Note: the PDK is modified. The flow below ran on IHP SG13G2 with a modified .lib file, in which the cells' delays, pin capacitances and power were randomly rescaled. The results are therefore not those of the original IHP SG13G2. The other PDK files (.lef, .gds, wire RC) are unchanged.

**src/rtl/mul8_dot_acc.sv**
```systemverilog
// mul8_dot_acc: sums a programmable number of approximate-multiplier products into one held result.
// Optional multiplier error monitor (err_sum/err_max) enabled by defining MUL8_DOT_ACC_ERR_MON_EN.
module mul8_dot_acc #(
    parameter int unsigned PROD_W = 16,
    parameter int unsigned ACC_W  = 24,
    parameter int unsigned LEN_W  = 8
) (
    input  logic              clk,
    input  logic              rst_n,
    input  logic [LEN_W-1:0]  cfg_len,
    input  logic              in_valid,
    output logic              in_ready,
    input  logic [7:0]        in_a,
    input  logic [7:0]        in_b,
    input  logic [PROD_W-1:0] in_prod,
    output logic              out_valid,
    input  logic              out_ready,
    output logic [ACC_W-1:0]  out_sum,
    output logic [LEN_W-1:0]  out_count,
    output logic              out_ovf
`ifdef MUL8_DOT_ACC_ERR_MON_EN
    ,
    output logic [ACC_W-1:0]  err_sum,
    output logic [15:0]       err_max
`endif
);
    localparam int unsigned SUM_W = ACC_W + 1;
    localparam logic [1:0] ST_IDLE  = 2'd0;
    localparam logic [1:0] ST_ACCUM = 2'd1;
    localparam logic [1:0] ST_HOLD  = 2'd2;

    logic [1:0]       state_q, state_d;
    logic [ACC_W-1:0] acc_q, acc_d;
    logic [LEN_W-1:0] count_q, count_d;
    logic [LEN_W-1:0] len_q, len_d;
    logic             ovf_q, ovf_d;
    logic             valid_q, valid_d;
    logic             beat, load_c, add_c, clr_c;
    logic [SUM_W-1:0] acc_sum;
    logic [LEN_W-1:0] count_inc, len_eff;

    // Ready is a pure state decode, forced low while reset is asserted.
    assign in_ready  = rst_n && (state_q != ST_HOLD);
    assign beat      = in_valid && in_ready;
    assign load_c    = beat && (state_q == ST_IDLE);
    assign add_c     = beat && (state_q == ST_ACCUM);
    assign clr_c     = (state_q == ST_HOLD) && out_ready;
    assign acc_sum   = {1'b0, acc_q} + SUM_W'(in_prod);
    assign count_inc = count_q + LEN_W'(1);
    assign len_eff   = (cfg_len == '0) ? LEN_W'(1) : cfg_len;

    always_comb begin
        state_d = state_q;
        acc_d   = acc_q;
        count_d = count_q;
        len_d   = len_q;
        ovf_d   = ovf_q;
        case (state_q)
            ST_IDLE: begin
                if (load_c) begin
                    len_d   = len_eff;
                    acc_d   = ACC_W'(in_prod);
                    count_d = LEN_W'(1);
                    ovf_d   = 1'b0;
                    state_d = (len_eff == LEN_W'(1)) ? ST_HOLD : ST_ACCUM;
                end
            end
            ST_ACCUM: begin
                if (add_c) begin
                    acc_d   = acc_sum[ACC_W-1:0];
                    ovf_d   = ovf_q | acc_sum[ACC_W];
                    count_d = count_inc;
                    if (count_inc == len_q) begin
                        state_d = ST_HOLD;
                    end
                end
            end
            ST_HOLD: begin
                if (clr_c) begin
                    acc_d   = '0;
                    count_d = '0;
                    ovf_d   = 1'b0;
                    state_d = ST_IDLE;
                end
            end
            default: state_d = ST_IDLE;
        endcase
        valid_d = (state_d == ST_HOLD);
    end

    always_ff @(posedge clk or negedge rst_n) begin
        if (!rst_n) begin
            state_q <= ST_IDLE;
            acc_q   <= '0;
            count_q <= '0;
            len_q   <= '0;
            ovf_q   <= 1'b0;
            valid_q <= 1'b0;
        end else begin
            state_q <= state_d;
            acc_q   <= acc_d;
            count_q <= count_d;
            len_q   <= len_d;
            ovf_q   <= ovf_d;
            valid_q <= valid_d;
        end
    end

    assign out_valid = valid_q;
    assign out_sum   = acc_q;
    assign out_count = count_q;
    assign out_ovf   = ovf_q;

`ifdef MUL8_DOT_ACC_ERR_MON_EN
    logic [15:0]        exact_c, err_c;
    logic signed [16:0] diff_c;
    logic [SUM_W-1:0]   err_add_c;
    logic [ACC_W-1:0]   err_sum_q, err_sum_d;
    logic [15:0]        err_max_q, err_max_d;

    // |exact - approx| in 17-bit signed; the magnitude always fits 16 bits.
    assign exact_c   = 16'(in_a) * 16'(in_b);
    assign diff_c    = $signed({1'b0, exact_c}) - $signed({1'b0, 16'(in_prod)});
    assign err_c     = diff_c[16] ? 16'(-diff_c) : diff_c[15:0];
    assign err_add_c = {1'b0, err_sum_q} + SUM_W'(err_c);

    always_comb begin
        err_sum_d = err_sum_q;
        err_max_d = err_max_q;
        if (load_c) begin
            err_sum_d = ACC_W'(err_c);
            err_max_d = err_c;
        end else if (add_c) begin
            err_sum_d = err_add_c[ACC_W] ? '1 : err_add_c[ACC_W-1:0];
            err_max_d = (err_c > err_max_q) ? err_c : err_max_q;
        end else if (clr_c) begin
            err_sum_d = '0;
            err_max_d = '0;
        end
    end

    always_ff @(posedge clk or negedge rst_n) begin
        if (!rst_n) begin
            err_sum_q <= '0;
            err_max_q <= '0;
        end else begin
            err_sum_q <= err_sum_d;
            err_max_q <= err_max_d;
        end
    end

    assign err_sum = err_sum_q;
    assign err_max = err_max_q;
`else
    logic unused_err_mon;
    assign unused_err_mon = ^{in_a, in_b};
`endif
endmodule
```
**config.mk**
```make
export PLATFORM = ihp-sg13g2
export DESIGN_NAME = mul8_dot_acc
export DESIGN_NICKNAME = d
export VERILOG_FILES = /design/src/rtl/mul8_dot_acc.sv
export SDC_FILE = /design/constraint.sdc
export NUM_CORES = 1
export LEC_CHECK = 0
export BUFFER_PORTS_ARGS = -buffer_cell sg13g2_buf_2
export CORE_ASPECT_RATIO = 0.6
export CORE_MARGIN = 35
export CORE_UTILIZATION = 25
export CTS_CLUSTER_DIAMETER = 200
export CTS_CLUSTER_SIZE = 6
export DETAILED_ROUTE_END_ITERATION = 8
export LIB_FILES = /design/modified/sg13g2_stdcell_typ_1p20V_25C.lib
export PLACE_DENSITY_LB_ADDON = 0.2
export SKIP_CTS_REPAIR_TIMING = 1
export SLEW_MARGIN = 0
export SYNTH_ARGS = -nofsm -noshare
export SYNTH_HDL_FRONTEND = slang
export SYNTH_SLANG_ARGS = --single-unit
```
**constraint.sdc**
```tcl
create_clock -name clk -period 3.94 [get_ports clk]
set_clock_uncertainty 0.2 [all_clocks]
set_input_delay 0.788 -clock clk [delete_from_list [all_inputs] [get_ports clk]]
set_output_delay 0.788 -clock clk [all_outputs]
set_load 0.05 [all_outputs]
```
**ihp-sg13g2_excerpts/config.mk**
```make
# Excerpt of ihp-sg13g2/config.mk
# A value set with ?= is a default, which the design's own settings replace.
export DONT_USE_CELLS += \
sg13g2_lgcp_1 \
sg13g2_sighold \
sg13g2_slgcp_1 \
sg13g2_dfrbp_2
export IO_PLACER_V ?= Metal2
export IO_PLACER_H ?= Metal3
export CORE_MARGIN ?= 17.5
export PLACE_DENSITY ?= 0.65
export MIN_ROUTING_LAYER    ?= Metal2
export MAX_ROUTING_LAYER    ?= Metal5
```
**ihp-sg13g2_excerpts/tech.lef**
```lef
# Excerpt of ihp-sg13g2/lef/sg13g2_tech.lef
LAYER Metal1
  TYPE ROUTING ;
  DIRECTION HORIZONTAL ;
  PITCH 0.42 ;
  WIDTH 0.16 ;
END Metal1
LAYER Metal2
  TYPE ROUTING ;
  DIRECTION VERTICAL ;
  PITCH 0.48 ;
  WIDTH 0.20 ;
END Metal2
LAYER Metal3
  TYPE ROUTING ;
  DIRECTION HORIZONTAL ;
  PITCH 0.42 ;
  WIDTH 0.20 ;
END Metal3
LAYER Metal4
  TYPE ROUTING ;
  DIRECTION VERTICAL ;
  PITCH 0.48 ;
  WIDTH 0.20 ;
END Metal4
LAYER Metal5
  TYPE ROUTING ;
  DIRECTION HORIZONTAL ;
  PITCH 0.42 ;
  WIDTH 0.20 ;
END Metal5
# Excerpt of ihp-sg13g2/lef/sg13g2_stdcell.lef
SITE CoreSite
  CLASS CORE ;
  SIZE 0.48 BY 3.78 ;
END CoreSite
```
**ihp-sg13g2_excerpts/setRC.tcl**
```tcl
# Excerpt of ihp-sg13g2/setRC.tcl
# Resistance in kohm and capacitance in pF, per um of wire. Final timing uses extracted values instead.
set_layer_rc -layer Metal2 -resistance 2.53519E-03 -capacitance 1.69121E-04
set_layer_rc -layer Metal3 -resistance 1.54329E-03 -capacitance 1.82832E-04
set_layer_rc -layer Metal4 -resistance 6.31424E-04 -capacitance 1.66454E-04
set_layer_rc -layer Metal5 -resistance 6.84051E-04 -capacitance 8.57431E-05
set_wire_rc -signal -resistance 2.07259E-03 -capacitance 1.73072E-04
set_wire_rc -clock -resistance 2.48603E-03 -capacitance 1.44812E-04
```
**ihp-sg13g2_excerpts/modified/cells.lib**
```liberty
/* Modified .lib (not the original IHP SG13G2 values) */
/* Excerpt of the modified library that the flow read. It holds, for a selection of cell families,
   the type with the most instances after synthesis of run 1. Some cells of the worst setup path
   after layout of run 1 are included. Delay tables are given for some arcs of that path, cut to the
   rows and columns near its slews and loads. Of an arc's conditions, only those that set its delay
   on the path are kept. Further tables are examples, with their first few index points only.
   Everything else is left out. */
/* /design/modified/sg13g2_stdcell_typ_1p20V_25C.lib (modified) */
library (sg13g2_stdcell_typ_1p20V_25C) {
  delay_model : table_lookup;
  capacitive_load_unit (1,pf);
  leakage_power_unit : "1pW";
  time_unit : "1ns";
  voltage_unit : "1V";
  input_threshold_pct_fall : 50;
  input_threshold_pct_rise : 50;
  nom_voltage : 1.2;
  output_threshold_pct_fall : 50;
  output_threshold_pct_rise : 50;
  slew_lower_threshold_pct_fall : 20;
  slew_lower_threshold_pct_rise : 20;
  slew_upper_threshold_pct_fall : 80;
  slew_upper_threshold_pct_rise : 80;
  power_lut_template (POWER_7x7ds1) {
    variable_1 : input_transition_time;
    variable_2 : total_output_net_capacitance;
  }
  lu_table_template (TIMING_DELAY_7x7ds1) {
    variable_1 : input_net_transition;
    variable_2 : total_output_net_capacitance;
  }
  power_lut_template (passive_POWER_7x1ds1) {
    variable_1 : input_transition_time;
  }
  cell (sg13g2_a21oi_1) {
    area : 9.072;
    cell_leakage_power : 280.469;
    pin (Y) {
      direction : "output";
      function : "!((A1*A2)+B1)";
    }
    pin (A1) {
      direction : "input";
      capacitance : 0.00265225;
    }
    pin (A2) {
      direction : "input";
      capacitance : 0.00268355;
    }
    pin (B1) {
      direction : "input";
      capacitance : 0.0025329;
    }
  }
  cell (sg13g2_a221oi_1) {
    area : 14.5152;
    pin (Y) {
      direction : "output";
      function : "!((A1*A2)+(B1*B2)+C1)";
      timing () {
        related_pin : "C1";
        timing_sense : negative_unate;
        timing_type : combinational;
        when : "(!A1 * !A2 * B1 * !B2)";
        cell_rise (TIMING_DELAY_7x7ds1) {
          index_1 ("0.0186, 0.0966");
          index_2 ("0.001, 0.0234, 0.039");
          values ( \
            "0.0389347, 0.145846, 0.218686", \
            "0.0571094, 0.166515, 0.239674" \
          );
        }
      }
    }
    pin (A1) {
      direction : "input";
      capacitance : 0.00261056;
    }
    pin (A2) {
      direction : "input";
      capacitance : 0.00264217;
    }
    pin (B1) {
      direction : "input";
      capacitance : 0.00257359;
    }
    pin (B2) {
      direction : "input";
      capacitance : 0.00265812;
    }
    pin (C1) {
      direction : "input";
      capacitance : 0.00251319;
    }
  }
  cell (sg13g2_and2_1) {
    area : 9.072;
    cell_leakage_power : 249.074;
    pin (X) {
      direction : "output";
      function : "(A*B)";
    }
    pin (A) {
      direction : "input";
      capacitance : 0.0029748;
    }
    pin (B) {
      direction : "input";
      capacitance : 0.00296726;
    }
  }
  cell (sg13g2_and3_2) {
    area : 12.7008;
    pin (X) {
      direction : "output";
      function : "(A*B*C)";
      timing () {
        related_pin : "A";
        timing_sense : positive_unate;
        timing_type : combinational;
        cell_rise (TIMING_DELAY_7x7ds1) {
          index_1 ("0.3294, 0.6408, 1.263");
          index_2 ("0.001, 0.0468");
          values ( \
            "0.12967, 0.186405", \
            "0.166032, 0.227377", \
            "0.215107, 0.285974" \
          );
        }
      }
    }
    pin (A) {
      direction : "input";
      capacitance : 0.00298872;
    }
    pin (B) {
      direction : "input";
      capacitance : 0.00295303;
    }
    pin (C) {
      direction : "input";
      capacitance : 0.00295757;
    }
  }
  cell (sg13g2_buf_1) {
    area : 7.2576;
    cell_leakage_power : 249.316;
    pin (X) {
      direction : "output";
      function : "A";
    }
    pin (A) {
      direction : "input";
      capacitance : 0.00276134;
    }
  }
  cell (sg13g2_buf_2) {
    area : 9.072;
    pin (X) {
      direction : "output";
      function : "A";
      timing () {
        related_pin : "A";
        timing_sense : positive_unate;
        timing_type : combinational;
        cell_rise (TIMING_DELAY_7x7ds1) {
          index_1 ("0.0186, 0.0966, 0.174");
          index_2 ("0.001, 0.0468, 0.078");
          values ( \
            "0.0364444, 0.0820313, 0.110479", \
            "0.0607805, 0.10707, 0.135486", \
            "0.0765265, 0.123779, 0.152238" \
          );
        }
      }
    }
    pin (A) {
      direction : "input";
      capacitance : 0.0031955;
    }
  }
  cell (sg13g2_dfrbpq_1) {
    area : 48.9888;
    cell_leakage_power : 1317.13;
    pin (Q) {
      direction : "output";
      function : "IQ";
      timing () {
        related_pin : "CLK";
        timing_sense : non_unate;
        timing_type : rising_edge;
        cell_rise (TIMING_DELAY_7x7ds1) {
          index_1 ("0.0186, 0.0966, 0.174");
          index_2 ("0.001, 0.0234, 0.039");
          values ( \
            "0.0953503, 0.135149, 0.161572", \
            "0.118269, 0.158418, 0.184912", \
            "0.133927, 0.174003, 0.200489" \
          );
        }
      }
    }
    pin (CLK) {
      direction : "input";
      capacitance : 0.00337901;
      internal_power () {
        rise_power (passive_POWER_7x1ds1) {
          index_1 ("0.0186, 0.0966");
          values ( \
            "0.00983165, 0.00948784" \
          );
        }
      }
    }
    pin (D) {
      direction : "input";
      capacitance : 0.00173194;
    }
    pin (RESET_B) {
      direction : "input";
      capacitance : 0.00620573;
    }
    ff (IQ,IQN) {
      clear : "RESET_B'";
      clocked_on : "CLK";
      next_state : "D";
    }
  }
  cell (sg13g2_inv_1) {
    area : 5.4432;
    cell_leakage_power : 95.1348;
    pin (Y) {
      direction : "output";
      function : "!(A)";
      timing () {
        related_pin : "A";
        timing_sense : negative_unate;
        timing_type : combinational;
        cell_rise (TIMING_DELAY_7x7ds1) {
          index_1 ("0.0186, 0.0966, 0.174");
          index_2 ("0.001, 0.0234, 0.039");
          values ( \
            "0.0168631, 0.0696155, 0.105072", \
            "0.0326634, 0.104451, 0.14132", \
            "0.0405566, 0.132045, 0.173214" \
          );
        }
      }
    }
    pin (A) {
      direction : "input";
      capacitance : 0.00352696;
    }
  }
  cell (sg13g2_mux2_1) {
    area : 18.144;
    cell_leakage_power : 468.044;
    pin (X) {
      direction : "output";
      function : "(!S*A0)+(S*A1)";
      timing () {
        related_pin : "A0";
        timing_sense : positive_unate;
        timing_type : combinational;
        cell_rise (TIMING_DELAY_7x7ds1) {
          index_1 ("0.0186, 0.0966, 0.174");
          index_2 ("0.001, 0.0234, 0.039");
          values ( \
            "0.0536561, 0.101618, 0.131766", \
            "0.0777754, 0.125964, 0.156177", \
            "0.0941884, 0.142983, 0.173293" \
          );
        }
      }
    }
    pin (A0) {
      direction : "input";
      capacitance : 0.0035591;
    }
    pin (A1) {
      direction : "input";
      capacitance : 0.0036923;
    }
    pin (S) {
      direction : "input";
      capacitance : 0.0064644;
    }
  }
  cell (sg13g2_nand2_1) {
    area : 7.2576;
    cell_leakage_power : 109.682;
    pin (Y) {
      direction : "output";
      function : "!(A*B)";
      internal_power () {
        related_pin : "B";
        rise_power (POWER_7x7ds1) {
          index_1 ("0.0186, 0.0966");
          index_2 ("0.001, 0.0234, 0.039");
          values ( \
            "0.00122762, 0.00132047, 0.00130493", \
            "0.00113161, 0.0012348, 0.00123807" \
          );
        }
      }
    }
    pin (A) {
      direction : "input";
      capacitance : 0.00277049;
    }
    pin (B) {
      direction : "input";
      capacitance : 0.002859;
    }
  }
  cell (sg13g2_nand3_1) {
    area : 9.072;
    pin (Y) {
      direction : "output";
      function : "!(A*B*C)";
      timing () {
        related_pin : "B";
        timing_sense : negative_unate;
        timing_type : combinational;
        cell_rise (TIMING_DELAY_7x7ds1) {
          index_1 ("0.0186, 0.0966");
          index_2 ("0.001, 0.0234, 0.039");
          values ( \
            "0.023039, 0.0726143, 0.106409", \
            "0.0444967, 0.10641, 0.141118" \
          );
        }
      }
    }
    pin (A) {
      direction : "input";
      capacitance : 0.00276458;
    }
    pin (B) {
      direction : "input";
      capacitance : 0.00288911;
    }
    pin (C) {
      direction : "input";
      capacitance : 0.00286;
    }
  }
  cell (sg13g2_nor3_1) {
    area : 9.072;
    cell_leakage_power : 146.43;
    pin (Y) {
      direction : "output";
      function : "!(A+B+C)";
    }
    pin (A) {
      direction : "input";
      capacitance : 0.00319164;
    }
    pin (B) {
      direction : "input";
      capacitance : 0.0032036;
    }
    pin (C) {
      direction : "input";
      capacitance : 0.00307269;
    }
  }
  cell (sg13g2_nor3_2) {
    area : 16.3296;
    pin (Y) {
      direction : "output";
      function : "!(A+B+C)";
      timing () {
        related_pin : "A";
        timing_sense : negative_unate;
        timing_type : combinational;
        cell_fall (TIMING_DELAY_7x7ds1) {
          index_1 ("0.0186, 0.0966");
          index_2 ("0.001, 0.0468");
          values ( \
            "0.0144499, 0.0445911", \
            "0.0311374, 0.0705496" \
          );
        }
      }
    }
    pin (A) {
      direction : "input";
      capacitance : 0.00610527;
    }
    pin (B) {
      direction : "input";
      capacitance : 0.00609691;
    }
    pin (C) {
      direction : "input";
      capacitance : 0.00590616;
    }
  }
  cell (sg13g2_o21ai_1) {
    area : 9.072;
    cell_leakage_power : 330.53;
    pin (Y) {
      direction : "output";
      function : "!((A1+A2)*B1)";
      timing () {
        related_pin : "A1";
        timing_sense : negative_unate;
        timing_type : combinational;
        cell_fall (TIMING_DELAY_7x7ds1) {
          index_1 ("0.174, 0.3294");
          index_2 ("0.0234, 0.039, 0.0648, 0.108");
          values ( \
            "0.146472, 0.194578, 0.271292, 0.398251", \
            "0.18073, 0.234265, 0.315672, 0.445055" \
          );
        }
      }
      internal_power () {
        related_pin : "B1";
        rise_power (POWER_7x7ds1) {
          index_1 ("0.0186, 0.0966");
          index_2 ("0.001, 0.0234");
          values ( \
            "0.00176066, 0.00229458", \
            "0.00160122, 0.0020492" \
          );
        }
      }
    }
    pin (A1) {
      direction : "input";
      capacitance : 0.00404586;
    }
    pin (A2) {
      direction : "input";
      capacitance : 0.00400872;
    }
    pin (B1) {
      direction : "input";
      capacitance : 0.00385156;
    }
  }
  cell (sg13g2_or4_1) {
    area : 14.5152;
    cell_leakage_power : 253.182;
    pin (X) {
      direction : "output";
      function : "(A+B+C+D)";
      timing () {
        related_pin : "C";
        timing_sense : positive_unate;
        timing_type : combinational;
        cell_fall (TIMING_DELAY_7x7ds1) {
          index_1 ("0.0186, 0.0966");
          index_2 ("0.001, 0.0234");
          values ( \
            "0.164576, 0.250348", \
            "0.189946, 0.276352" \
          );
        }
      }
    }
    pin (A) {
      direction : "input";
      capacitance : 0.00302778;
    }
    pin (B) {
      direction : "input";
      capacitance : 0.00292167;
    }
    pin (C) {
      direction : "input";
      capacitance : 0.00288334;
    }
    pin (D) {
      direction : "input";
      capacitance : 0.00278728;
    }
  }
  cell (sg13g2_xnor2_1) {
    area : 14.5152;
    cell_leakage_power : 486.918;
    pin (Y) {
      direction : "output";
      function : "!(A^B)";
      timing () {
        related_pin : "A";
        timing_sense : non_unate;
        timing_type : combinational;
        cell_rise (TIMING_DELAY_7x7ds1) {
          index_1 ("0.0186, 0.0966");
          index_2 ("0.001, 0.0234, 0.039");
          values ( \
            "0.0527642, 0.180823, 0.268057", \
            "0.0794797, 0.212026, 0.299613" \
          );
        }
      }
    }
    pin (A) {
      direction : "input";
      capacitance : 0.0075332;
    }
    pin (B) {
      direction : "input";
      capacitance : 0.00681834;
    }
  }
}
```
Results with the modified .lib:
# [Cells and area after synthesis of run 1, for the excerpt's cell types]
[synth_cell_usage] lib_cell="o21ai_1" count=55 area_um2=499.0
[synth_cell_usage] lib_cell="dfrbpq_1" count=43 area_um2=2106.5
[synth_cell_usage] lib_cell="nand2_1" count=37 area_um2=268.5
[synth_cell_usage] lib_cell="a21oi_1" count=29 area_um2=263.1
[synth_cell_usage] lib_cell="inv_1" count=24 area_um2=130.6
[synth_cell_usage] lib_cell="nor3_1" count=23 area_um2=208.7
[synth_cell_usage] lib_cell="nand3_1" count=19 area_um2=172.4
[synth_cell_usage] lib_cell="buf_1" count=18 area_um2=130.6
[synth_cell_usage] lib_cell="xnor2_1" count=17 area_um2=246.8
[synth_cell_usage] lib_cell="and2_1" count=14 area_um2=127.0
[synth_cell_usage] lib_cell="mux2_1" count=13 area_um2=235.9
[synth_cell_usage] lib_cell="a221oi_1" count=9 area_um2=130.6
[synth_cell_usage] lib_cell="or4_1" count=7 area_um2=101.6
[synth_cell_usage] lib_cell="buf_2" count=5 area_um2=45.4
[synth_cell_usage] lib_cell="and3_2" count=2 area_um2=25.4
[synth_cell_usage] lib_cell="nor3_2" count=1 area_um2=16.3
[synth_cell_usage] lib_cell="other types (18)" count=115 area_um2=1272.9
[synth_cell_usage] lib_cell="all cells" count=431 area_um2=5981.2

# [Slew, load and delay along the final worst setup path of run 1]
# Extracted parasitics: loads include the wires, and delays are computed at the effective capacitance, not at the whole load.
[layout_path_start] path_kind="input to register" input_arrival_ns=0.7880
[layout_arcs] lib_cell="buf_2" pins="A->X" edges="rise->rise" input_wire_delay_ns=0.0004 input_slew_ns=0.0007 fanout=6 output_load_pF=0.0223 arc_delay_ns=0.0518
[layout_arcs] lib_cell="a21o_1" pins="A1->X" edges="rise->rise" input_wire_delay_ns=0.0003 input_slew_ns=0.0354 fanout=2 output_load_pF=0.0068 arc_delay_ns=0.0683
[layout_arcs] lib_cell="a221oi_1" pins="B2->Y" edges="rise->fall" input_wire_delay_ns=0.0000 input_slew_ns=0.0268 fanout=3 output_load_pF=0.0145 arc_delay_ns=0.0708
[layout_arcs] lib_cell="o21ai_1" pins="A2->Y" edges="fall->rise" input_wire_delay_ns=0.0002 input_slew_ns=0.0811 fanout=7 output_load_pF=0.0478 arc_delay_ns=0.2918
[layout_arcs] lib_cell="and3_2" pins="A->X" edges="rise->rise" input_wire_delay_ns=0.0016 input_slew_ns=0.3466 fanout=2 output_load_pF=0.0114 arc_delay_ns=0.1446
[layout_arcs] lib_cell="nor3_2" pins="A->Y" edges="rise->fall" input_wire_delay_ns=0.0001 input_slew_ns=0.0355 fanout=2 output_load_pF=0.0142 arc_delay_ns=0.0273
[layout_arcs] lib_cell="a221oi_1" pins="C1->Y" edges="fall->rise" input_wire_delay_ns=0.0001 input_slew_ns=0.0215 fanout=4 output_load_pF=0.0223 arc_delay_ns=0.1411
[layout_arcs] lib_cell="o21ai_1" pins="A1->Y" edges="rise->fall" input_wire_delay_ns=0.0005 input_slew_ns=0.2129 fanout=8 output_load_pF=0.0393 arc_delay_ns=0.2052
[layout_arcs] lib_cell="buf_1" pins="A->X" edges="fall->fall" input_wire_delay_ns=0.0004 input_slew_ns=0.1775 fanout=5 output_load_pF=0.0221 arc_delay_ns=0.1042
[layout_arcs] lib_cell="or4_1" pins="C->X" edges="fall->fall" input_wire_delay_ns=0.0004 input_slew_ns=0.0513 fanout=1 output_load_pF=0.0050 arc_delay_ns=0.1906
[layout_arcs] lib_cell="nand3_1" pins="B->Y" edges="fall->rise" input_wire_delay_ns=0.0000 input_slew_ns=0.0469 fanout=1 output_load_pF=0.0020 arc_delay_ns=0.0331
[layout_path_end] t_arrival_ns=2.1209 required_ns=3.7848 setup_slack_ns=1.6639

Results with the modified .lib:
==> impl_metrics.json, run 1 <==
{
  "cts_sinks": 43,
  "htree_num_levels": 3,
  "cts_tree": "done",
  "cap_viol_max_count": 0,
  "initial_utilization": 0.265,
  "io_buffers": 62,
  "critPathLaunchType": "input pin",
  "worstSetupPathType": "in -> reg",
  "maxSlewHeadroom": 0.862,
  "critical_path_arrival_ns": 2.12,
  "fin_util": 0.298,
  "drc_errors": 0,
  "antenna_cells": 0,
  "wirelength_um": 15900,
  "p_seq_frac": 0.401,
  "power_frac_clock": 0.135,
  "ys_types": 34,
  "grt_overflow_total": 0,
  "rsz0062_at_grt": "false",
  "grt_pass1_wl_um": 23800,
  "tap_cells": 0,
  "drt-metal2-wl_um": 7560,
  "power_leakage_nw": 2150,
  "cts_made_buffers": 9,
  "dp_hpwl_um": 13000,
  "finalMaxSlewViolations": 0,
  "synth_warnings": 1,
  "netlist_area_um2": 5980,
  "grt_util_all_layers": 0.0407,
  "rows": 30,
  "root_buffer": "buf_8",
  "grt_pass1_vias": 3399,
  "clk_pin_slew_ns": 0.02,
  "hp-class": "reg -> reg",
  "final_cells": 510,
  "antenna_found_initial": 0,
  "status": "finished, violations left",
  "die_area_um2": 51200,
  "finalCritPeriodShare": 0.578,
  "grt_max_degree": 9,
  "vias": 3212,
  "ys_top_cells_by_area": "dfrbpq_1 (35%), o21ai_1 (8.3%), nand2_1 (4.5%), a21oi_1 (4.4%), xnor2_1 (4.1%)",
  "fillers": 1589,
  "fin_crit_ns": 2.28,
  "syn_inst": 431,
  "avgSynthCellArea_um2": 13.9,
  "fmax_mhz": 439,
  "crit_path_end_kind": "flop",
  "final_antenna_net_count": 0,
  "ys_seq_area_frac": 0.352,
  "switchingPower_mw": 0.966,
  "drv_fanout": 0,
  "internal_power_mw": 1.21,
  "core_um2": 22600,
  "die_w_um": 270,
  "violations": "negative hold slack",
  "power_frac_comb": 0.465,
  "synth-main-ff-cell": "dfrbpq_1",
  "wl_metal4_um": 51,
  "power_density_nw_per_um2": 324,
  "synth_top_area_frac": 0.352,
  "synth.largest_area_cell": "dfrbpq_1",
  "die_h_um": 190,
  "drt_first_pass_iters": 4,
  "detail_route.iter0.violations": 92,
  "ir_drop_v": 0.00436,
  "setup_viol": 0,
  "syn_nets": 475,
  "io_pins": 79,
  "cp_max_fo": 8,
  "avgRoutedWirePerCell_um": 31.1,
  "drive_above_1_share": 0.157,
  "setup-tns-final_ns": 0,
  "holdWs_ns": -0.00769,
  "vias_per_cell": 6.30,
  "hold_violations": 1,
  "synth-seq-cells": 43,
  "place_inst": 495,
  "route.metal3.wl_um": 8270,
  "nets": 551,
  "cp.required_ns": 3.78,
  "syn_to_final_growth_pct": 12.4,
  "clk_latency_ns": 0.12,
  "gp_congestion": 0.495,
  "switching_share": 0.443,
  "worst_pin_slew_ns": 0.347,
  "clk_path_buf_depth": 2
}
## power by group through the flow
stage	sequential, mW	clock [mW]	combinational (mW)
floorplan	1.02	0	0.581
global placement	0.874	0	0.999
detailed placement	0.879	0	1.01
CTS	0.876	0.300	1.02
global route	0.897	0.315	1.12
finish	0.873	0.293	1.01
## cell type report
cell class                 count  area [um^2]  share of cell area
sequential                    43         2110               0.313
multi-input combinational    335         3440               0.512
timing repair buffer          94          804               0.120
clock buffer                   9          212              0.0316
clock inverter                 5         27.2             0.00405
inverter                      24          131              0.0194
## cells in the final DEF, fill, tap and decap left out, drive strengths merged, types with 13 or more instances in the layout
cell	n
buf	102
o21ai	55
inv	29
and2	14
a22oi	22
nand3	19
nor2	23
a21oi	32
nor3	24
mux2	13
nand2	37
dfrbpq	43
xnor2	17
## synthesized netlist by cell type (13+ instances only)
master	count
xnor2_1	17
mux2_1	13
a22oi_1	22
o21ai_1	55
dfrbpq_1	43
nand2_1	37
and2_1	14
inv_1	24
nor3_1	23
nor2_1	23
buf_1	18
a21oi_1	29
nand3_1	19
## final timing paths
path | from | slack, ns | endpoint | cells past startpoint
hold reg to reg | out_ovf | -0.008 | out_ovf | 2
max in group asynchronous | rst_n | 2.42 | out_sum[14] | 4
setup / recovery | in_prod[0] | 1.66 | out_sum[22] | 11
hold / removal | out_ovf | -0.008 | out_ovf | 2
setup reg to reg | out_sum[0] | 2.24 | out_sum[22] | 10
min in group asynchronous | rst_n | 0.61 | out_count[3] | 1
## per-stage QoR
step,setup slack (ns),hold slack (ns),instance area [um^2],power [mW]
6_report,1.66,-0.00769,6720,2.18
5_1_grt,1.57,0.0123,6720,2.33
4_1_cts,1.68,-0.0113,6710,2.20
3_5_place_dp,1.56,-0.0203,6470,1.89
3_3_place_gp,1.57,-0.0241,6470,1.87
2_1_floorplan,1.97,-0.0317,5980,1.61
## worst max-delay path, cell delays in order
cell	delay, ns
buf_2	0.05
a21o_1	0.07
a221oi_1	0.07
o21ai_1	0.29
and3_2	0.14
nor3_2	0.03
a221oi_1	0.14
o21ai_1	0.21
buf_1	0.10
or4_1	0.19
nand3_1	0.03
## sequential cells by signal (all words and copies together) (netlist names)
register / flops
out_sum: 24
len_q: 8
out_count: 8
state_q: 2
out_ovf: 1
## routing by layer
layer / track usage / part of all wire / up-vias
Metal1: - / - / 1720
Metal2: 0.0843 / 0.48 / 1468
Metal3: 0.0788 / 0.52 / 24
Metal4: 0 / 0.0032 / 0
Metal5: 0 / 0 / -
## cell families after synthesis
group	count (synthesis)	share of synthesized area
xor+xnor	23	0.0558
simple gates	172	0.265
flops	43	0.352
buf+inv	53	0.0725
mux	13	0.0394
compound gates	127	0.216
Note: power is estimated with default switching activity, not from simulation.
==> inputs of run 2 (changes only) <==
--- a/config.mk
+++ b/config.mk
@@ -5,6 +5,7 @@
 export SDC_FILE = /design/constraint.sdc
 export NUM_CORES = 1
 export LEC_CHECK = 0
+export ABC_AREA = 1
 export BUFFER_PORTS_ARGS = -buffer_cell sg13g2_buf_2
 export CORE_ASPECT_RATIO = 0.6
 export CORE_MARGIN = 35
==> constraint.sdc (replaced) <==
create_clock -name clk -period 2.1 [get_ports clk]
set_clock_uncertainty 0.2 [all_clocks]
set_input_delay 0.42 -clock clk [delete_from_list [all_inputs] [get_ports clk]]
set_output_delay 0.42 -clock clk [all_outputs]
set_load 0.05 [all_outputs]
Results with the modified .lib:
==> run 2 against run 1 <==
Against the previous run:
- the flow still finishes with violations (negative hold slack)
- total power grew 67%
- area after synthesis shrank 14%
- die area shrank 9.4%
- sequential share of layout area grew 2.9 points
- utilization grew 1.6 points
==> impl_metrics.json, run 2 <==
{
  "yosysMostFrequentCell": "nor2_1",
  "grt_pass1_vias": 2923,
  "final_common_cell": "nor2_1",
  "ir_drop_v": 0.00368,
  "critical_path_arrival_ns": 1.32,
  "crit_path_cell_trace": "buf_2 -> nor2b_1 -> nor2_1 -> nor2b_2 -> nor2b_2 -> nor2b_2 -> nor2b_2 -> nor2b_2 -> nor2b_2 -> nor3_2 -> nor2b_1 -> nor3_2 -> nor2b_2 -> nor3_2 -> nor2b_2 -> nor4_2 -> nor3_2 -> nor2_2 -> nand2_2 -> inv_1 -> nor2_1 -> nor3_2",
  "finalMaxSlewViolations": 0,
  "holdWs_ns": -0.0203,
  "power_frac_clock": 0.153,
  "ys_types": 31,
  "crit_path_end_kind": "flop",
  "synth-seq-cells": 43,
  "violations": "negative hold slack",
  "power_density_nw_per_um2": 593,
  "htree_num_levels": 3,
  "worstSetupPathType": "in -> reg",
  "finalCritPeriodShare": 0.703,
  "clk_latency_ns": 0.12,
  "root_buffer": "buf_8",
  "syn_inst": 396,
  "drc_errors": 0,
  "io_buffers": 62,
  "power_leakage_nw": 1820,
  "layout_setup_ws_ns": 0.624,
  "avgSynthCellArea_um2": 13.1,
  "cts_made_buffers": 9,
  "grt_use_metal3": 0.0699,
  "drv_fanout": 0,
  "largest_register_ffs": 24,
  "cp.required_ns": 1.94,
  "grt_overflow_total": 0,
  "switchingPower_mw": 1.52,
  "cts_tree": "done",
  "ys_top_cells_by_count": "nor2_1 (76), inv_1 (63), dfrbpq_1 (43)",
  "stdcell_area_um2": 6150,
  "clk_pin_slew_ns": 0.02,
  "drt_first_pass_iters": 4,
  "vias": 2682,
  "internal_power_mw": 2.12,
  "switching_share": 0.416,
  "cp_max_fo": 4,
  "ys_top_cells_by_area": "dfrbpq_1 (41%), nor2_1 (11%), inv_1 (6.6%), nand2_1 (5.3%), a21oi_1 (5.3%)",
  "maxSlewHeadroom": 0.923,
  "antenna_found_initial": 0,
  "cap_viol_max_count": 0,
  "synth-main-ff-cell": "dfrbpq_1",
  "drive_above_1_share": 0.217,
  "vias_per_cell": 5.50,
  "core_um2": 19600,
  "rows": 28,
  "hp-class": "reg -> reg",
  "power_frac_comb": 0.424,
  "io_pins": 79,
  "setup-tns-final_ns": 0,
  "critPathMaxStageDelay_ns": 0.07,
  "status": "finished, violations left",
  "nets": 529,
  "critPathLaunchType": "input pin",
  "gp_congestion": 0.494,
  "die_area_um2": 46400,
  "use_metal4": 0,
  "placed_area_um2": 5810,
  "dp_hpwl_um": 10700,
  "grt_util_all_layers": 0.0373,
  "hold_violations": 11,
  "initial_utilization": 0.264,
  "clk_path_buf_depth": 2,
  "antenna_cells": 0,
  "syn_nets": 440,
  "detail_route.iter0.violations": 66,
  "p_seq_frac": 0.423,
  "synth.largest_area_cell": "dfrbpq_1",
  "ys_seq_area_frac": 0.407,
  "fin_crit_ns": 1.48,
  "crit_slowest_cell": "nor2b_2",
  "setup_viol": 0,
  "tap_cells": 0,
  "fillers": 1379,
  "netlist_area_um2": 5170,
  "worst_pin_slew_ns": 0.192,
  "rsz0062_at_grt": "false",
  "dpl_worst_slack_ns": 0.511,
  "synth_top_area_frac": 0.407,
  "synth_warnings": 1,
  "cpMostUsedCell": "nor2b_2",
  "metal2_usage": 0.0800,
  "final_cell_mix": "nor2_1 (76), inv_1 (68), buf_2 (62)",
  "grt_pass1_wl_um": 19500,
  "avgRoutedWirePerCell_um": 26.6,
  "syn_to_final_growth_pct": 18.8,
  "wirelength_um": 13000,
  "final_antenna_net_count": 0,
  "fmax_mhz": 678,
  "grt_busiest_layer": "Metal2",
  "grt_max_degree": 9,
  "die_h_um": 181,
  "cts_sinks": 43,
  "die_w_um": 256
}
[run 2: worst paths after layout]
| check | start | end | slack [ns] | depth (start not counted) |
|---|---|---|---|---|
| max in group asynchronous | rst_n | len_q[4] | 1.06 | 3 |
| min in group asynchronous | rst_n | out_sum[10] | 0.25 | 1 |
| worst max register to register | out_sum[2] | out_sum[17] | 0.84 | 22 |
| worst min-delay path | len_q[3] | len_q[3] | -0.02 | 2 |
| worst min register to register | len_q[3] | len_q[3] | -0.02 | 2 |
| worst max-delay path | in_prod[2] | out_sum[17] | 0.62 | 22 |
[run 2: final cells by class]
type / instances / area, um^2 / area share
Clock buffer: 9 / 212 / 0.0345
Sequential cell: 43 / 2110 / 0.343
Inverter: 65 / 365 / 0.0593
Multi-Input combinational cell: 280 / 2640 / 0.430
Clock inverter: 5 / 27.2 / 0.00443
Timing Repair Buffer: 86 / 791 / 0.129
[run 2: power groups by stage]
| stage | combinational, mW | sequential, mW | clock (mW) |
|---|---|---|---|
| 2_1_floorplan | 0.733 | 1.89 | 0 |
| 3_3_place_gp | 1.50 | 1.55 | 0 |
| 3_5_place_dp | 1.52 | 1.55 | 0 |
| 4_1_cts | 1.53 | 1.55 | 0.576 |
| 5_1_grt | 1.73 | 1.57 | 0.605 |
| 6_report | 1.55 | 1.54 | 0.556 |
[run 2: cells by family (layout without fill, tap and decap cells)]
kind of cell           Yosys count  in the layout  share of synthesized area
AND/OR/NAND/NOR                206            206                      0.355
buffers and inverters           73            165                     0.0817
AO/OA/AOI/OAI                   60             60                      0.114
flip-flops                      43             43                      0.407
XOR/XNOR                        10             10                     0.0281
multiplexers                     4              4                     0.0140
[run 2: routing by layer]
layer / wire length [um] / vias up / part of all wire
Metal1: - / 1480 / -
Metal4: 63 / 0 / 0.0049
Metal3: 6480 / 17 / 0.50
Metal5: 0 / - / 0
Metal2: 6420 / 1185 / 0.50
[run 2: critical path: cells and delay by family]
kind                   cells  cell delay (ns)
AND/OR/NAND/NOR           20             0.78
buffers and inverters      2             0.08
[run 2: stage by stage]
step	cells	util	total power, mW
final	488	0.313	3.64
after global routing	488	0.313	3.91
after CTS	482	0.308	3.65
after detailed placement	468	0.296	3.07
after global placement	468	0.296	3.05
after floorplan	396	-	2.62
==> inputs of run 3 (changes only) <==
==> constraint.sdc (replaced) <==
create_clock -name clk -period 1.36 [get_ports clk]
set_clock_uncertainty 0.2 [all_clocks]
set_input_delay 0.272 -clock clk [delete_from_list [all_inputs] [get_ports clk]]
set_output_delay 0.272 -clock clk [all_outputs]
set_load 0.05 [all_outputs]
Results with the modified .lib:
==> run 3 against run 2 <==
Against the previous run:
- die area did not move
- critical endpoint is now out_ovf
- the run still ends with negative hold slack unresolved
- critical path type unchanged
- worst hold slack improved by 0.0034 ns
- cell count rose by 3.7%
==> impl_metrics.json, run 3 (synthesis gave the netlist of run 2 again) <==
{
  "placed_area_um2": 5950,
  "tap_cells": 0,
  "grt_pass1_wl_um": 19600,
  "wirelength_um": 13100,
  "clk_pin_slew_ns": 0.02,
  "vias_per_cell": 5.43,
  "initial_utilization": 0.264,
  "worst_pin_slew_ns": 0.198,
  "core_um2": 19600,
  "grt_max_degree": 9,
  "final_antenna_net_count": 0,
  "htree_num_levels": 3,
  "setup_viol": 0,
  "final_cell_mix": "nor2_1 (76), inv_1 (68), buf_2 (64)",
  "p_seq_frac": 0.417,
  "drc_errors": 0,
  "grt_util_all_layers": 0.0378,
  "io_buffers": 62,
  "finalPower_mw": 5.68,
  "hold_violations": 11,
  "crit_path_end_kind": "flop",
  "stdcell_area_um2": 6280,
  "root_buffer": "buf_8",
  "maxSlewHeadroom": 0.921,
  "die_w_um": 256,
  "finalCritPeriodShare": 0.949,
  "grt_pass1_vias": 2891,
  "largest_register_ffs": 24,
  "drt_first_pass_iters": 4,
  "violations": "negative hold slack",
  "cp.required_ns": 1.21,
  "drv_fanout": 0,
  "drive_above_1_share": 0.215,
  "fillers": 1368,
  "power_frac_comb": 0.432,
  "clk_path_buf_depth": 2,
  "cp_max_fo": 4,
  "worstSetupPathType": "in -> reg",
  "cts_sinks": 43,
  "clk_latency_ns": 0.12,
  "syn_to_final_growth_pct": 21.4,
  "finalMaxSlewViolations": 0,
  "holdWs_ns": -0.0169,
  "cts_tree": "done",
  "rows": 28,
  "switching_share": 0.416,
  "crit_slowest_cell": "nor3_2",
  "power_frac_clock": 0.151,
  "detail_route.iter0.violations": 74,
  "crit_path_cell_trace": "buf_2 -> nor2b_1 -> nor2_1 -> nor2b_2 -> nor2b_2 -> nor2b_2 -> nor2b_2 -> nor2b_2 -> nor2b_2 -> nor3_2 -> nor2b_1 -> nor3_2 -> nor2b_2 -> nor3_2 -> nor2b_2 -> nor4_2 -> nor3_2 -> nor3_2 -> nand2_2 -> nor2_1 -> nor2_1 -> nor2_1",
  "cap_viol_max_count": 0,
  "gp_congestion": 0.496,
  "vias": 2750,
  "nets": 547,
  "io_pins": 79,
  "switchingPower_mw": 2.37,
  "antenna_found_initial": 0,
  "fin_crit_ns": 1.29,
  "cpMostUsedCell": "nor2b_2",
  "antenna_cells": 0,
  "fmax_mhz": 775,
  "status": "finished, violations left",
  "critical_path_arrival_ns": 1.14,
  "grt_overflow_total": 0,
  "critPathLaunchType": "input pin",
  "ir_drop_v": 0.00579,
  "die_area_um2": 46400,
  "cts_made_buffers": 9,
  "avgRoutedWirePerCell_um": 25.8,
  "critPathMaxStageDelay_ns": 0.07,
  "hp-class": "reg -> reg",
  "crit_family": "simple AND/OR/NAND/NOR gates",
  "worst-path-buf-inv": 1,
  "power_density_nw_per_um2": 905,
  "final_common_cell": "nor2_1",
  "power_leakage_nw": 1810,
  "die_h_um": 181,
  "dp_hpwl_um": 10800,
  "internal_power_mw": 3.31
}
## run 3: changes by cell type in the layout (fill, tap and decap cells not counted)
cell,delta
buf_2,+2
nor3_2,+1
nor3_1,-1
buf_1,+17
dlygate4sd3_1,-1
## run 3: worst reg2reg max path: stages, from the launching register on
cell,delay (ns)
dfrbpq_1,0.14
inv_4,0.03
nor2b_2,0.03
a21oi_2,0.04
nor2b_2,0.04
nor2b_2,0.02
nor2b_2,0.03
nor2b_2,0.02
nor2b_2,0.03
nor2b_2,0.02
nor3_2,0.04
nor2b_1,0.04
nor3_2,0.06
nor2b_2,0.03
nor3_2,0.06
nor2b_2,0.03
nor4_2,0.06
nor3_2,0.04
nor3_2,0.07
nand2_2,0.05
nor2_1,0.03
nor2_1,0.02
nor2_1,0.03
## run 3: path summary, 6_finish.rpt
kind / startpoint / to / slack, ns / cells past startpoint
min in group asynchronous: rst_n / out_sum[10] / 0.24 / 2
max in group asynchronous: rst_n / out_count[6] / 0.35 / 4
hold reg to reg: len_q[2] / len_q[2] / -0.02 / 2
setup / recovery: in_prod[2] / out_ovf / 0.07 / 22
setup reg to reg: out_sum[0] / out_ovf / 0.13 / 22
hold / removal: len_q[2] / len_q[2] / -0.02 / 2
## run 3: power by group through the flow
stage | Sequential [mW] | Clock, mW | Combinational [mW]
5_1_grt | 2.41 | 0.940 | 2.73
3_3_place_gp | 2.38 | 0 | 2.39
6_report | 2.37 | 0.860 | 2.45
2_1_floorplan | 2.91 | 0 | 1.13
3_5_place_dp | 2.39 | 0 | 2.42
4_1_cts | 2.38 | 0.891 | 2.43
## run 3: cell type report
cell class | count | area (um^2) | share of cell area
inverters | 65 | 365 | 0.0581
clock buffers | 9 | 212 | 0.0338
repair buffers | 104 | 916 | 0.146
multi-input cells | 280 | 2650 | 0.422
flip-flops and latches | 43 | 2110 | 0.336
clock inverters | 5 | 27.2 | 0.00434
## run 3: stage by stage
step	hold slack (ns)	utilization	setup slack, ns	std cells	setup TNS [ns]
CTS	-0.0216	0.316	0.0810	501	0
detailed placement	-0.0286	0.303	-0.0532	487	-0.361
floorplan	-0.0336	-	0.105	396	0
global route	0.00282	0.320	-0.00404	506	-0.00404
finish	-0.0169	0.320	0.0696	506	0
global placement	-0.0297	0.303	-0.0311	487	-0.153
## run 3: metal layers
metal / vias up / routed length, um / global-route usage
Metal1: 1513 / - / -
Metal2: 1219 / 6600 / 0.0829
Metal3: 18 / 6420 / 0.0693
Metal4: 0 / 41 / 0
Metal5: - / 0 / 0
